`config.mk`:
```
export PLATFORM = asap7
export DESIGN_NAME = sprite_port_bank
export DESIGN_NICKNAME = d
export VERILOG_FILES = /design/src/rtl/veggie_pkg.sv /design/src/rtl/edge_detect_fall.sv /design/src/rtl/sprite_port_bank.sv
export SDC_FILE = /design/constraint.sdc
export NUM_CORES = 2
export LEC_CHECK = 0
export ABC_AREA = 1
export BUFFER_PORTS_ARGS = -buffer_cell BUFx2_ASAP7_75t_R
export CAP_MARGIN = 20
export CELL_PAD_IN_SITES_DETAIL_PLACEMENT = 0
export CELL_PAD_IN_SITES_GLOBAL_PLACEMENT = 1
export CORE_MARGIN = 1.2
export CORE_UTILIZATION = 40
export CORNER = BC
export CTS_CLUSTER_SIZE = 40
export DETAILED_ROUTE_END_ITERATION = 10
export GPL_ROUTABILITY_DRIVEN = 0
export PLACE_DENSITY_LB_ADDON = 0.05
export RECOVER_POWER = 50
export SLEW_MARGIN = 40
export SYNTH_ARGS = -nofsm -noshare
export SYNTH_HDL_FRONTEND = slang
export SYNTH_SLANG_ARGS = --single-unit
```
`constraint.sdc`:
```
# times in ps, capacitances in fF
create_clock -name Clk -period 300 [get_ports Clk]
set_clock_uncertainty 5 [all_clocks]
set_input_delay 60 -clock Clk [delete_from_list [all_inputs] [get_ports Clk]]
set_output_delay 60 -clock Clk [all_outputs]
set_load 10 [all_outputs]
```
`src/rtl/veggie_pkg.sv`:
```
// veggie_pkg
// Shared types and default sizing for the sprite descriptor path between
// the NIOS PIO exports and frame_displayer.
//   hw_cmd_t     : software command encoding on to_hw_sig
//   sw_stat_t    : status encoding reported on to_sw_sig
//   bank_state_t : sprite_port_bank handshake FSM states
package veggie_pkg;

    localparam int DEF_NUM_CH = 16;
    localparam int DEF_DATA_W = 32;
    localparam int DEF_CNT_W  = 16;

    // 2'b10 is reserved and is treated as CMD_IDLE by the bank.
    typedef enum logic [1:0] {
        CMD_IDLE   = 2'b00,
        CMD_REQ    = 2'b01,
        CMD_CANCEL = 2'b11
    } hw_cmd_t;

    typedef enum logic [1:0] {
        STAT_READY     = 2'b00,
        STAT_CAPTURED  = 2'b01,
        STAT_COMMITTED = 2'b10,
        STAT_CANCELLED = 2'b11
    } sw_stat_t;

    typedef enum logic [1:0] {
        ST_IDLE      = 2'b00,
        ST_ARMED     = 2'b01,
        ST_DONE      = 2'b10,
        ST_CANCELLED = 2'b11
    } bank_state_t;

    // Status reported to software for a given bank state.
    function automatic sw_stat_t state_to_stat(input bank_state_t st);
        sw_stat_t stat;
        case (st)
            ST_IDLE:      stat = STAT_READY;
            ST_ARMED:     stat = STAT_CAPTURED;
            ST_DONE:      stat = STAT_COMMITTED;
            default:      stat = STAT_CANCELLED;
        endcase
        return stat;
    endfunction

endpackage

```
`src/rtl/edge_detect_fall.sv`:
```
// edge_detect_fall
// Falling-edge detector for a signal already in the clk domain (no
// synchroniser). Also used for the GPIO button edges.
//   clk     : clock
//   reset_n : synchronous active-low reset
//   sig     : monitored signal
//   fall    : high for the cycle in which sig is low and was high last cycle
module edge_detect_fall #(
    // Reset value of the delayed copy. Use the idle level of the signal so
    // that a signal sitting at its idle level after reset does not produce
    // a spurious edge.
    parameter logic RESET_LEVEL = 1'b1
) (
    input  logic clk,
    input  logic reset_n,
    input  logic sig,
    output logic fall
);

    logic sig_q;

    always_ff @(posedge clk) begin
        if (!reset_n) begin
            sig_q <= RESET_LEVEL;
        end else begin
            sig_q <= sig;
        end
    end

    assign fall = sig_q & ~sig;

endmodule

```
`src/rtl/sprite_port_bank.sv`:
```
// sprite_port_bank
// Frame-coherent register bank between the PIO exports and frame_displayer.
// Software stages descriptors on port_in and raises REQ; all channels are
// captured into a shadow bank at once and copied to port_out only on the
// next vsync falling edge, so a frame never shows a half-updated sprite set.
//
// Handshake (to_hw_sig / to_sw_sig): software issues REQ (01) from READY;
// the bank answers CAPTURED (01). On the next vsync fall the bank answers
// COMMITTED (10); a CANCEL (11) while CAPTURED answers CANCELLED (11)
// instead. From COMMITTED/CANCELLED software must return to IDLE (00, or the
// reserved 10) to get READY back; a held REQ never captures twice.
//
// Ports:
//   Clk         : system clock
//   Reset_n     : synchronous active-low reset
//   port_in     : staging descriptors written by software
//   to_hw_sig   : software command
//   vsync_n     : VGA vertical sync, active low, same clock domain
//   port_out    : active descriptors
//   to_sw_sig   : registered status (mirrors the FSM state)
//   frame_tick  : one-cycle pulse after each vsync falling edge
//   frame_count : vsync falling edges seen, wrapping
//   stale_count : frames begun without a pending commit, saturating
module sprite_port_bank
    import veggie_pkg::*;
#(
    parameter int NUM_CH = DEF_NUM_CH,
    parameter int DATA_W = DEF_DATA_W,
    parameter int CNT_W  = DEF_CNT_W
) (
    input  logic                           Clk,
    input  logic                           Reset_n,
    input  logic [NUM_CH-1:0][DATA_W-1:0]  port_in,
    input  logic [1:0]                     to_hw_sig,
    input  logic                           vsync_n,
    output logic [NUM_CH-1:0][DATA_W-1:0]  port_out,
    output logic [1:0]                     to_sw_sig,
    output logic                           frame_tick,
    output logic [CNT_W-1:0]               frame_count,
    output logic [CNT_W-1:0]               stale_count
);

    bank_state_t                  state;
    bank_state_t                  state_next;
    logic                         vs_fall;
    logic                         load_shadow;
    logic                         commit;
    logic [NUM_CH-1:0][DATA_W-1:0] shadow;

    logic is_req;
    logic is_cancel;
    logic is_release;

    assign is_req     = (to_hw_sig == CMD_REQ);
    assign is_cancel  = (to_hw_sig == CMD_CANCEL);
    // 00 and the reserved 10 both release the bank.
    assign is_release = (to_hw_sig[0] == 1'b0);

    edge_detect_fall #(
        .RESET_LEVEL (1'b1)
    ) u_vs_edge (
        .clk     (Clk),
        .reset_n (Reset_n),
        .sig     (vsync_n),
        .fall    (vs_fall)
    );

    // ---------------------------------------------------------------
    // FSM next-state / control
    // ---------------------------------------------------------------
    always_comb begin
        state_next  = state;
        load_shadow = 1'b0;
        commit      = 1'b0;
        case (state)
            ST_IDLE: begin
                // A REQ on the same cycle as vs_fall only captures; the
                // commit waits for the following frame edge.
                if (is_req) begin
                    load_shadow = 1'b1;
                    state_next  = ST_ARMED;
                end
            end
            ST_ARMED: begin
                // Commit has priority over a coincident CANCEL.
                if (vs_fall) begin
                    commit     = 1'b1;
                    state_next = ST_DONE;
                end else if (is_cancel) begin
                    state_next = ST_CANCELLED;
                end
            end
            ST_DONE, ST_CANCELLED: begin
                if (is_release) begin
                    state_next = ST_IDLE;
                end
            end
            default: begin
                state_next = ST_IDLE;
            end
        endcase
    end

    always_ff @(posedge Clk) begin
        if (!Reset_n) begin
            state     <= ST_IDLE;
            to_sw_sig <= STAT_READY;
        end else begin
            state     <= state_next;
            to_sw_sig <= state_to_stat(state_next);
        end
    end

    // ---------------------------------------------------------------
    // Shadow and active descriptor banks
    // ---------------------------------------------------------------
    // A cancelled shadow is never read again: the only way back to ARMED
    // reloads it, so no explicit clear is needed on cancel.
    always_ff @(posedge Clk) begin
        if (!Reset_n) begin
            shadow <= '0;
        end else if (load_shadow) begin
            shadow <= port_in;
        end
    end

    always_ff @(posedge Clk) begin
        if (!Reset_n) begin
            port_out <= '0;
        end else if (commit) begin
            port_out <= shadow;
        end
    end

    // ---------------------------------------------------------------
    // Frame counters
    // ---------------------------------------------------------------
    always_ff @(posedge Clk) begin
        if (!Reset_n) begin
            frame_tick  <= 1'b0;
            frame_count <= '0;
            stale_count <= '0;
        end else begin
            frame_tick <= vs_fall;
            if (vs_fall) begin
                frame_count <= frame_count + CNT_W'(1);
                // A frame is stale when nothing was waiting to be committed.
                if ((state != ST_ARMED) && (stale_count != {CNT_W{1'b1}})) begin
                    stale_count <= stale_count + CNT_W'(1);
                end
            end
        end
    end

endmodule
```
`asap7_excerpts/config.mk`:
```
# Some lines of asap7/config.mk
# The design's config.mk overrides what is set with ?=.
export DONT_USE_CELLS          = *x1p*_ASAP7* *xp*_ASAP7*
export DONT_USE_CELLS          += SDF* ICG*
export IO_PLACER_H             ?= M4
export IO_PLACER_V             ?= M5
export PLACE_DENSITY ?= 0.60
export MIN_ROUTING_LAYER       ?= M2
export MIN_CLK_ROUTING_LAYER   ?= M4
export MAX_ROUTING_LAYER       ?= M7
```
`asap7_excerpts/tech.lef`:
```
# Some lines of asap7/lef/asap7_tech_1x_201209.lef
LAYER M2
  TYPE ROUTING ;
  DIRECTION HORIZONTAL ;
  WIDTH 0.018 ;
  PITCH 0.045 0.036 ;
END M2
LAYER M3
  TYPE ROUTING ;
  DIRECTION VERTICAL ;
  PITCH 0.036 ;
  WIDTH 0.018 ;
END M3
LAYER M4
  TYPE ROUTING ;
  DIRECTION HORIZONTAL ;
  PITCH 0.048 ;
  WIDTH 0.024 ;
END M4
LAYER M5
  TYPE ROUTING ;
  DIRECTION VERTICAL ;
  PITCH 0.048 ;
  WIDTH 0.024 ;
END M5
LAYER M6
  TYPE ROUTING ;
  DIRECTION HORIZONTAL ;
  PITCH 0.064 ;
  WIDTH 0.032 ;
END M6
LAYER M7
  TYPE ROUTING ;
  DIRECTION VERTICAL ;
  PITCH 0.064 ;
  WIDTH 0.032 ;
  TYPE ROUTING ;
  DIRECTION VERTICAL ;
END M7
# Some lines of asap7/lef/asap7sc7p5t_28_R_1x_220121a.lef
SITE asap7sc7p5t
  CLASS CORE ;
  SIZE 0.054 BY 0.270 ;
END asap7sc7p5t
```
`asap7_excerpts/setRC.tcl`:
```
# Some lines of asap7/setRC.tcl
# Resistance in kohm and capacitance in fF, per um of wire. Final timing uses extracted values instead.
set_layer_rc -layer M2 -resistance 4.62311E-02 -capacitance 1.84542E-01
set_layer_rc -layer M3 -resistance 3.63251E-02 -capacitance 1.53955E-01
set_layer_rc -layer M4 -resistance 2.03083E-02 -capacitance 1.89434E-01
set_layer_rc -layer M5 -resistance 1.93005E-02 -capacitance 1.71593E-01
set_layer_rc -layer M6 -resistance 1.18619E-02 -capacitance 1.76146E-01
set_layer_rc -layer M7 -resistance 1.25311E-02 -capacitance 1.47030E-01
set_wire_rc -signal -resistance 3.23151E-02 -capacitance 1.73323E-01
set_wire_rc -clock -resistance 5.13971E-02 -capacitance 1.44549E-01
```
`asap7_excerpts/cells.lib`:
```
/* An excerpt, not the whole library; the values are those that the flow read. It holds, for a
   selection of cell families, the type with the most total area after synthesis. It also covers
   part of the worst setup path after layout. Delay tables are given for some arcs of that path, cut
   to the rows and columns near its slews and loads. Of an arc's conditions, only those that set its
   delay on the path are kept. The other tables are samples, cut to their first index points. All
   files have the units and conditions of the first. Other cells, attributes and tables are omitted.
   */
/* asap7/lib/NLDM/asap7sc7p5t_INVBUF_RVT_FF_nldm_220122.lib.gz */
library (asap7sc7p5t_INVBUF_RVT_FF_nldm_211120) {
  delay_model : table_lookup;
  capacitive_load_unit (1,ff);
  leakage_power_unit : "1pW";
  time_unit : "1ps";
  voltage_unit : "1V";
  input_threshold_pct_fall : 50;
  input_threshold_pct_rise : 50;
  nom_temperature : 0;
  nom_voltage : 0.77;
  output_threshold_pct_fall : 50;
  output_threshold_pct_rise : 50;
  slew_lower_threshold_pct_fall : 10;
  slew_lower_threshold_pct_rise : 10;
  slew_upper_threshold_pct_fall : 90;
  slew_upper_threshold_pct_rise : 90;
  operating_conditions (PVT_0P77V_0C) {
    process : 1;
    temperature : 0;
    voltage : 0.77;
  }
  lu_table_template (delay_template_7x7_x1) {
    variable_1 : input_net_transition;
    variable_2 : total_output_net_capacitance;
  }
  cell (BUFx6f_ASAP7_75t_R) {
    area : 0.1458;
    pin (Y) {
      direction : output;
      function : "A";
      timing () {
        related_pin : "A";
        timing_sense : positive_unate;
        timing_type : combinational;
        cell_rise (delay_template_7x7_x1) {
          index_1 ("20, 40, 80");
          index_2 ("5.76, 11.52, 23.04");
          values ( \
            "17.0001, 19.9247, 25.3504", \
            "20.5212, 23.5191, 28.9429", \
            "25.1298, 28.2278, 33.6601" \
          );
        }
      }
    }
    pin (A) {
      direction : input;
      capacitance : 1.33316;
      rise_capacitance : 1.33316;
      fall_capacitance : 1.32962;
    }
  }
  cell (INVx1_ASAP7_75t_R) {
    area : 0.04374;
    leakage_power () {
      value : 32.6162;
    }
    pin (Y) {
      direction : output;
      function : "!A";
    }
    pin (A) {
      direction : input;
      capacitance : 0.683716;
      rise_capacitance : 0.683678;
      fall_capacitance : 0.683716;
    }
  }
  cell (INVx2_ASAP7_75t_R) {
    area : 0.05832;
    pin (Y) {
      direction : output;
      function : "!A";
      timing () {
        related_pin : "A";
        timing_sense : negative_unate;
        timing_type : combinational;
        cell_rise (delay_template_7x7_x1) {
          index_1 ("20, 40");
          index_2 ("2.88, 5.76");
          values ( \
            "11.2629, 15.8389", \
            "14.9511, 21.1601" \
          );
        }
      }
    }
    pin (A) {
      direction : input;
      capacitance : 1.32045;
      rise_capacitance : 1.31949;
      fall_capacitance : 1.32045;
    }
  }
}
/* asap7/lib/NLDM/asap7sc7p5t_OA_RVT_FF_nldm_211120.lib.gz */
library (asap7sc7p5t_OA_RVT_FF_nldm_211120) {
  lu_table_template (delay_template_7x7_x1) {
    variable_1 : input_net_transition;
    variable_2 : total_output_net_capacitance;
  }
  cell (OA21x2_ASAP7_75t_R) {
    area : 0.10206;
    leakage_power () {
      value : 118.393;
    }
    pin (Y) {
      direction : output;
      function : "(A1 * B) + (A2 * B)";
      timing () {
        related_pin : "B";
        timing_sense : positive_unate;
        timing_type : combinational;
        when : "(A1 * !A2)";
        cell_rise (delay_template_7x7_x1) {
          index_1 ("5, 10");
          index_2 ("1.44, 2.88");
          values ( \
            "16.2206, 18.7715", \
            "17.1387, 19.688" \
          );
        }
      }
    }
    pin (A1) {
      direction : input;
      capacitance : 0.618357;
      rise_capacitance : 0.61012;
      fall_capacitance : 0.618357;
    }
    pin (A2) {
      direction : input;
      capacitance : 0.64849;
      rise_capacitance : 0.64849;
      fall_capacitance : 0.648421;
    }
    pin (B) {
      direction : input;
      capacitance : 0.636321;
      rise_capacitance : 0.636321;
      fall_capacitance : 0.629252;
    }
  }
}
/* asap7/lib/NLDM/asap7sc7p5t_SIMPLE_RVT_FF_nldm_211120.lib.gz */
library (asap7sc7p5t_SIMPLE_RVT_FF_nldm_250407) {
  lu_table_template (delay_template_7x7) {
    variable_1 : input_net_transition;
    variable_2 : total_output_net_capacitance;
  }
  cell (NAND2x1_ASAP7_75t_R) {
    area : 0.08748;
    cell_leakage_power : 73.0228;
    leakage_power () {
      value : 73.0228;
    }
    pin (Y) {
      direction : output;
      function : "(!A) + (!B)";
    }
    pin (A) {
      direction : input;
      capacitance : 1.07898;
      rise_capacitance : 1.07898;
      fall_capacitance : 1.04531;
    }
    pin (B) {
      direction : input;
      capacitance : 1.08055;
      rise_capacitance : 1.07894;
      fall_capacitance : 1.08055;
    }
  }
  cell (NAND2x2_ASAP7_75t_R) {
    area : 0.1458;
    pin (Y) {
      direction : output;
      function : "(!A) + (!B)";
      timing () {
        related_pin : "B";
        timing_sense : negative_unate;
        timing_type : combinational;
        cell_rise (delay_template_7x7) {
          index_1 ("40, 80");
          index_2 ("11.52, 23.04");
          values ( \
            "32.1045, 47.5638", \
            "42.9056, 61.3501" \
          );
        }
      }
    }
    pin (A) {
      direction : input;
      capacitance : 2.09909;
      rise_capacitance : 2.09909;
      fall_capacitance : 2.03619;
    }
    pin (B) {
      direction : input;
      capacitance : 2.22176;
      rise_capacitance : 2.21795;
      fall_capacitance : 2.22176;
    }
  }
  cell (NOR2x1_ASAP7_75t_R) {
    area : 0.08748;
    pin (Y) {
      direction : output;
      function : "(!A * !B)";
      timing () {
        related_pin : "B";
        timing_sense : negative_unate;
        timing_type : combinational;
        cell_fall (delay_template_7x7) {
          index_1 ("5, 10, 20");
          index_2 ("2.88, 5.76, 11.52");
          values ( \
            "11.061, 17.8188, 31.1867", \
            "12.5792, 19.3799, 32.7821", \
            "15.6103, 22.5113, 35.9617" \
          );
        }
      }
    }
    pin (A) {
      direction : input;
      capacitance : 1.08944;
      rise_capacitance : 1.05275;
      fall_capacitance : 1.08944;
    }
    pin (B) {
      direction : input;
      capacitance : 1.10419;
      rise_capacitance : 1.10419;
      fall_capacitance : 1.10223;
    }
  }
}
/* asap7/lib/NLDM/asap7sc7p5t_SEQ_RVT_FF_nldm_220123.lib */
library (asap7sc7p5t_SEQ_RVT_FF_nldm_220123) {
  lu_table_template (delay_template_7x7) {
    variable_1 : input_net_transition;
    variable_2 : total_output_net_capacitance;
  }
  power_lut_template (passive_power_template_7x1) {
    variable_1 : input_transition_time;
  }
  cell (DFFHQNx1_ASAP7_75t_R) {
    area : 0.2916;
    leakage_power () {
      value : 150.698;
    }
    pin (QN) {
      direction : output;
      function : "IQN";
      timing () {
        related_pin : "CLK";
        timing_sense : non_unate;
        timing_type : rising_edge;
        cell_fall (delay_template_7x7) {
          index_1 ("10, 20");
          index_2 ("0.72, 1.44, 2.88");
          values ( \
            "33.746, 37.3171, 43.095", \
            "36.461, 40.0331, 45.8049" \
          );
        }
      }
    }
    pin (CLK) {
      direction : input;
      capacitance : 0.52201;
      rise_capacitance : 0.517449;
      fall_capacitance : 0.52201;
      internal_power () {
        when : "(!D * !QN)";
        fall_power (passive_power_template_7x1) {
          index_1 ("5, 10");
          values ( \
            "0.729938, 0.724046" \
          );
        }
      }
    }
    pin (D) {
      direction : input;
      capacitance : 0.62135;
      rise_capacitance : 0.62135;
      fall_capacitance : 0.619256;
    }
    ff (IQN,IQNN) {
      clocked_on : "CLK";
      next_state : "!D";
    }
  }
}
```
After elaboration in Yosys (flattened, before gate mapping):

Cells that the tools add are included.
W data, S select, Z words.

* $add $sub $neg: 2
* equal/unequal tests: 9
* mux-type cells: 10
* bitwise operators: 2
* reductions and logical operators: 5

Operator list (count)
* $add A16 B1 Y16 const B: 2
* $ne A16 B16 Y1 const B: 1
* $pmux W2 S3: 2
* $eq A2 B2 Y1 const B: 4
* $mux W2: 4
* $eq A2 B1 Y1 const B: 3
* $logic_not A2 Y1: 2
* $mux W1: 4
* $ne A2 B1 Y1 const B: 1
* $reduce_and A2 Y1: 1
* $reduce_or A2 Y1: 1
* $and A1 B1 Y1: 1
* $logic_and A1 B1 Y1: 1
* $not A1 Y1: 1

* bits in registers: 1062
* output and inout bits: 547

Longest topological paths before layout:

* depth after elaboration: 6
* mapped depth: 8

By module:

From an unflattened synthesis, not the netlist that was laid out.

* cell total of the unflattened synthesis: 5208
* area, all modules: 638.094 um^2

Modules (own cells, without submodules)
* sprite_port_bank: instances 1, cells each 5204, area each 637.510 um^2, seq. area each 308.804 um^2
* edge_detect_fall: instances 1, cells each 4, area each 0.583 um^2, seq. area each 0.292 um^2

Least setup slack after synthesis:

No wires, ideal clock.

* kind: input port to flip-flop
* start point: input port to_hw_sig[1]
* end point: register shadow[100] (netlist name)
* library setup time: 15.2 ps
* arrival: 184.9 ps
* required time: 279.8 ps
* path slack: 94.9 ps
* stages: 7
* path buffers: 4
* path through: INVx1 AND4x1 BUFx3 BUFx2 BUFx3 BUFx2 OA211x2

* word-level cells in the longest chain between the ends: 3

Ends and longest elaborated chain
* start: declaration: line sprite_port_bank.sv:34 `input logic [1:0] to_hw_sig,`
* $eq A2 B1 Y1: line sprite_port_bank.sv:54 `assign is_req = (to_hw_sig == CMD_REQ);`
* $mux W1: line sprite_port_bank.sv:79 `if (is_req) begin`
* $mux W1: line sprite_port_bank.sv:75 `case (state)`
* end signal: assignment: line sprite_port_bank.sv:123 `shadow <= port_in;`
* end: declaration: line sprite_port_bank.sv:48 `logic [NUM_CH-1:0][DATA_W-1:0] shadow;`

Every way passes these cells.
A chain may end at the register's enable or synchronous reset.

Cells and area after synthesis, for the excerpt's cell types:

Instances and area
* DFFHQNx1: count 1060, total area 309.096 um^2
* OA21x2: count 1030, total area 105.122 um^2
* INVx1: count 1580, total area 69.109 um^2
* NAND2x1: count 537, total area 46.977 um^2
* NOR2x1: count 33, total area 2.887 um^2
* NAND2x2: count 3, total area 0.437 um^2
* BUFx6f: count 1, total area 0.146 um^2
* INVx2: count 1, total area 0.058 um^2
* types not in the excerpt (18): count 945, total area 94.901 um^2
* all cells: count 5190, total area 628.733 um^2

Worst setup path after layout, arc by arc:

Extracted parasitics: loads include the wires, and delays are computed at the effective capacitance, not at the whole load.

* kind: flip-flop to flip-flop
* clock arrival at the launching flip-flop: 82.7 ps

Arc by arc
* DFFHQNx1: arc CLK -> QN, edges rise -> fall, input wire delay 0.0 ps, slew at the input 14.6 ps, load capacitance 2.13 fF, arc delay 41.3 ps
* INVx2: arc A -> Y, edges fall -> rise, input wire delay 0.1 ps, slew at the input 21.4 ps, load capacitance 3.58 fF, arc delay 12.5 ps
* NOR2x1: arc B -> Y, edges rise -> fall, input wire delay 0.2 ps, slew at the input 16.0 ps, load capacitance 6.85 fF, arc delay 23.4 ps
* NAND2x2: arc B -> Y, edges fall -> rise, input wire delay 0.8 ps, slew at the input 41.7 ps, load capacitance 13.17 fF, arc delay 33.3 ps
* BUFx6f: arc A -> Y, edges rise -> rise, input wire delay 3.5 ps, slew at the input 51.0 ps, load capacitance 21.42 fF, arc delay 23.4 ps
* BUFx2: arc A -> Y, edges rise -> rise, input wire delay 8.3 ps, slew at the input 38.9 ps, load capacitance 27.92 fF, arc delay 45.4 ps
* OA21x2: arc A1 -> Y, edges rise -> rise, input wire delay 22.0 ps, slew at the input 115.8 ps, load capacitance 0.77 fF, arc delay 31.6 ps
* OA21x2: arc B -> Y, edges rise -> rise, input wire delay 0.1 ps, slew at the input 9.4 ps, load capacitance 0.73 fF, arc delay 15.8 ps

* arrival: 344.3 ps
* required time: 366.3 ps
* path slack: 22.0 ps

==> flow_summary.ini <==
[pwr]
p_int_mw = 8.88
pwr-share-clk_pct = 33.9
power.density_mw_per_mm2 = 15900
seqPwrFrac_pct = 48.5
ir_drop_mv = 7.16
p_comb_share_pct = 17.6
p_leak_nw = 493
total_power_mw = 12.1
switching_share_pct = 26.4
power.net_switching_mw = 3.19

[floorplanning]
ios = 1064
coreArea_mm2 = 0.00156
start_util_pct = 40.3
die_area_mm2 = 0.00177
fp.dieH_um = 42.0
num_rows = 146
chipWidth_um = 42.0

[clock_tree]
cts_made_buffers = 55
cts-htree-levels = 2
cts_repair_resize_count = 0
cts_tree = built
cts-root-buf = BUFx8
post-cts-setup-buffers = 0
clk_pin_slew_worst_paths_ps = 15
cts_sinks = 1060
clkLatencyLatePin_ps = 83
clk_path_buf_depth = 3

[setup_path]
end_kind = register
worstSetupStartpointType = register
critPathKind = register to register
critical_path.cell_chain = INVx2 > NOR2x1 > NAND2x2 > BUFx6f > BUFx2 > OA21x2 > OA21x2
cp_common_cell = OA21x2
required_ps = 366
cpPeakStageDelay_ps = 45
critPathMaxFanout = 33
crit_slowest_cell = BUFx2
crit_arrival_ps = 344
path_delay_family = buffers and inverters
cp.depth = 7
crit_buf_inv = 3
r2r_cells = 7

[drt]
vias = 46200
wl_per_cell_um = 2.56
wl_um = 17800
viasPerCell = 6.65
wl_m3_um = 7750
firstDrtPassIters = 4
drtIter0Drc = 1062
wl_m2_um = 7030
drc = 0
wl_m4_um = 2020
ant_nets = 0

[finish]
final_nets = 7049
final_common_cell = INVx1
final_cell_mix = INVx1, BUFx2, DFFHQNx1, OA21x2, NAND2x1
diodes = 0
area_growth_pct = 20.8
drive_gt1_share_pct = 50.1
fillerInstances = 8598

[logic_synthesis]
yosysWarnings = 1
syn_inst = 5190
synth.avg_cell_area_um2 = 0.121
ys_ff_latch = 1060
syn_area_um2 = 629
syn_nets = 5707
ys_types = 26
synth_seq_area_share_pct = 49.2

[min_path]
hold_path_depth = 4
min_path_type = primary input to register

[timing]
post-route-min-period_ps = 278
finalHoldViolCount = 0
slew-limit-headroom_pct = 46.0
setup_violations = 0
fmax_mhz = 3600
period_share_pct = 92.7
tightest_slew_ps = 173
slew_viol_final = 0
fin_tns_setup_ps = 0
rsz0062_at_grt = no

[placed_design]
hpwl_um = 13500
io_buffers = 1063

[global_route]
grt_pass1_vias = 40800
grt_pass1_wl_um = 25000
grtUsageTotal_pct = 11.5
grt_max_degree = 74
grt-ovfl-total = 0

[status]
status = finished, final reports clean

[job]
maxCapViolations = 0
-- power by group through the flow --
| stage | clock (mW) | combinational [mW] | sequential (mW) |
|---|---|---|---|
| floorplan | 0 | 1.56 | 6.02 |
| global placement | 0 | 2.01 | 6.02 |
| detailed placement | 0 | 2.01 | 6.02 |
| CTS | 4.15 | 2.15 | 5.85 |
| global route | 4.29 | 2.22 | 5.85 |
| finish | 4.10 | 2.12 | 5.85 |
-- logic make-up (layout without fill, tap and decap cells) --
logic type	count (synthesis)	in the layout	synth area share [%]
AND/OR/NAND/NOR	616	616	8.73
buffers and inverters	1929	3313	15.1
flip-flops	1060	1060	49.2
AO/OA/AOI/OAI	1583	1583	27.0
XOR/XNOR	2	2	0.0510
-- registers in the layout, indices dropped and copies added (netlist names) --
name / cells
frame_count: 16
frame_tick: 1
port_out: 512
shadow: 512
stale_count: 16
to_sw_sig: 2
u_vs_edge.sig_q: 1
-- repair_timing --
| item | 4_1_cts | 5_1_grt |
|---|---|---|
| hold buffers | 439 | 1 |
| endpoints found under the setup margin | 0 | 0 |
| endpoints found under the hold margin | 433 | 1 |
-- final timing paths --
| path | from | endpoint | slack [ps] |
|---|---|---|---|
| worst max-delay path | to_sw_sig[1] | port_out[476] | 22 |
| worst min-delay path | port_in[37] | shadow[37] | 8 |
| worst max register to register | to_sw_sig[1] | port_out[476] | 22 |
| worst min register to register | frame_count[14] | frame_count[14] | 32 |
-- synth_stat cells --
| cell | count | area share [%] |
|---|---|---|
| INVx1 | 1580 | 11 |
| DFFHQNx1 | 1060 | 49 |
| OA21x2 | 1030 | 17 |
| NAND2x1 | 537 | 7.5 |
| OA211x2 | 513 | 9.5 |
| BUFx2 | 332 | 3.8 |
| NOR2x1 | 33 | 0.46 |
| AND3x1 | 17 | 0.24 |
| AOI21x1 | 16 | 0.30 |
| BUFx3 | 13 | 0.18 |
| AND2x2 | 10 | 0.14 |
| AO21x1 | 10 | 0.14 |
| OAI21x1 | 9 | 0.17 |
| AND4x1 | 5 | 0.081 |
| AOI211x1 | 4 | 0.11 |
| NOR2x2 | 4 | 0.093 |
| NAND2x2 | 3 | 0.070 |
| NAND3x1 | 3 | 0.077 |
| INVx3 | 2 | 0.023 |
| OR2x2 | 2 | 0.028 |
| XOR2x2 | 2 | 0.051 |
| AOI221x1 | 1 | 0.032 |
| BUFx6f | 1 | 0.023 |
| INVx2 | 1 | 0.0093 |
| NAND3x2 | 1 | 0.046 |
| NOR3x1 | 1 | 0.026 |
-- through the flow --
stage | hold slack, ps | util [%] | area [µm²] | instances | setup WS [ps]
floorplan | 30.1 | - | 629 | 5190 | 94.9
global placement | 31.5 | 45.3 | 707 | 6401 | 42.7
detailed placement | 31.2 | 45.3 | 707 | 6401 | 41.9
CTS | 0.0256 | 48.9 | 763 | 6939 | 35.7
global route | 0.225 | 48.7 | 760 | 6940 | 15.7
finish | 8.20 | 48.7 | 760 | 6940 | 22.0
-- final cells by class --
cell class | instances | area, µm² | share of cell area, %
sequential | 1060 | 309 | 40.7
clock buffer | 94 | 23.5 | 3.10
inverter | 1583 | 69.4 | 9.13
multi-input combinational | 2201 | 224 | 29.5
tap | 366 | 10.7 | 1.40
clock inverter | 5 | 0.394 | 0.0518
timing repair buffer | 1631 | 122 | 16.1
-- metal layers --
layer	GRT usage, %	share of wire (%)	vias up
M1	-	-	18500
M2	26.5	40	24500
M3	21.8	44	2460
M4	5.04	11	713
M5	3.51	5.4	2
M6	0	0	0
M7	0	0	-
-- worst register-to-register path: stages, from the launching register on --
cell,delay [ps]
DFFHQNx1,41
INVx2,13
NOR2x1,24
NAND2x2,34
BUFx6f,27
BUFx2,54
OA21x2,54
OA21x2,16
No activity file was read; power rests on OpenSTA's default activity.
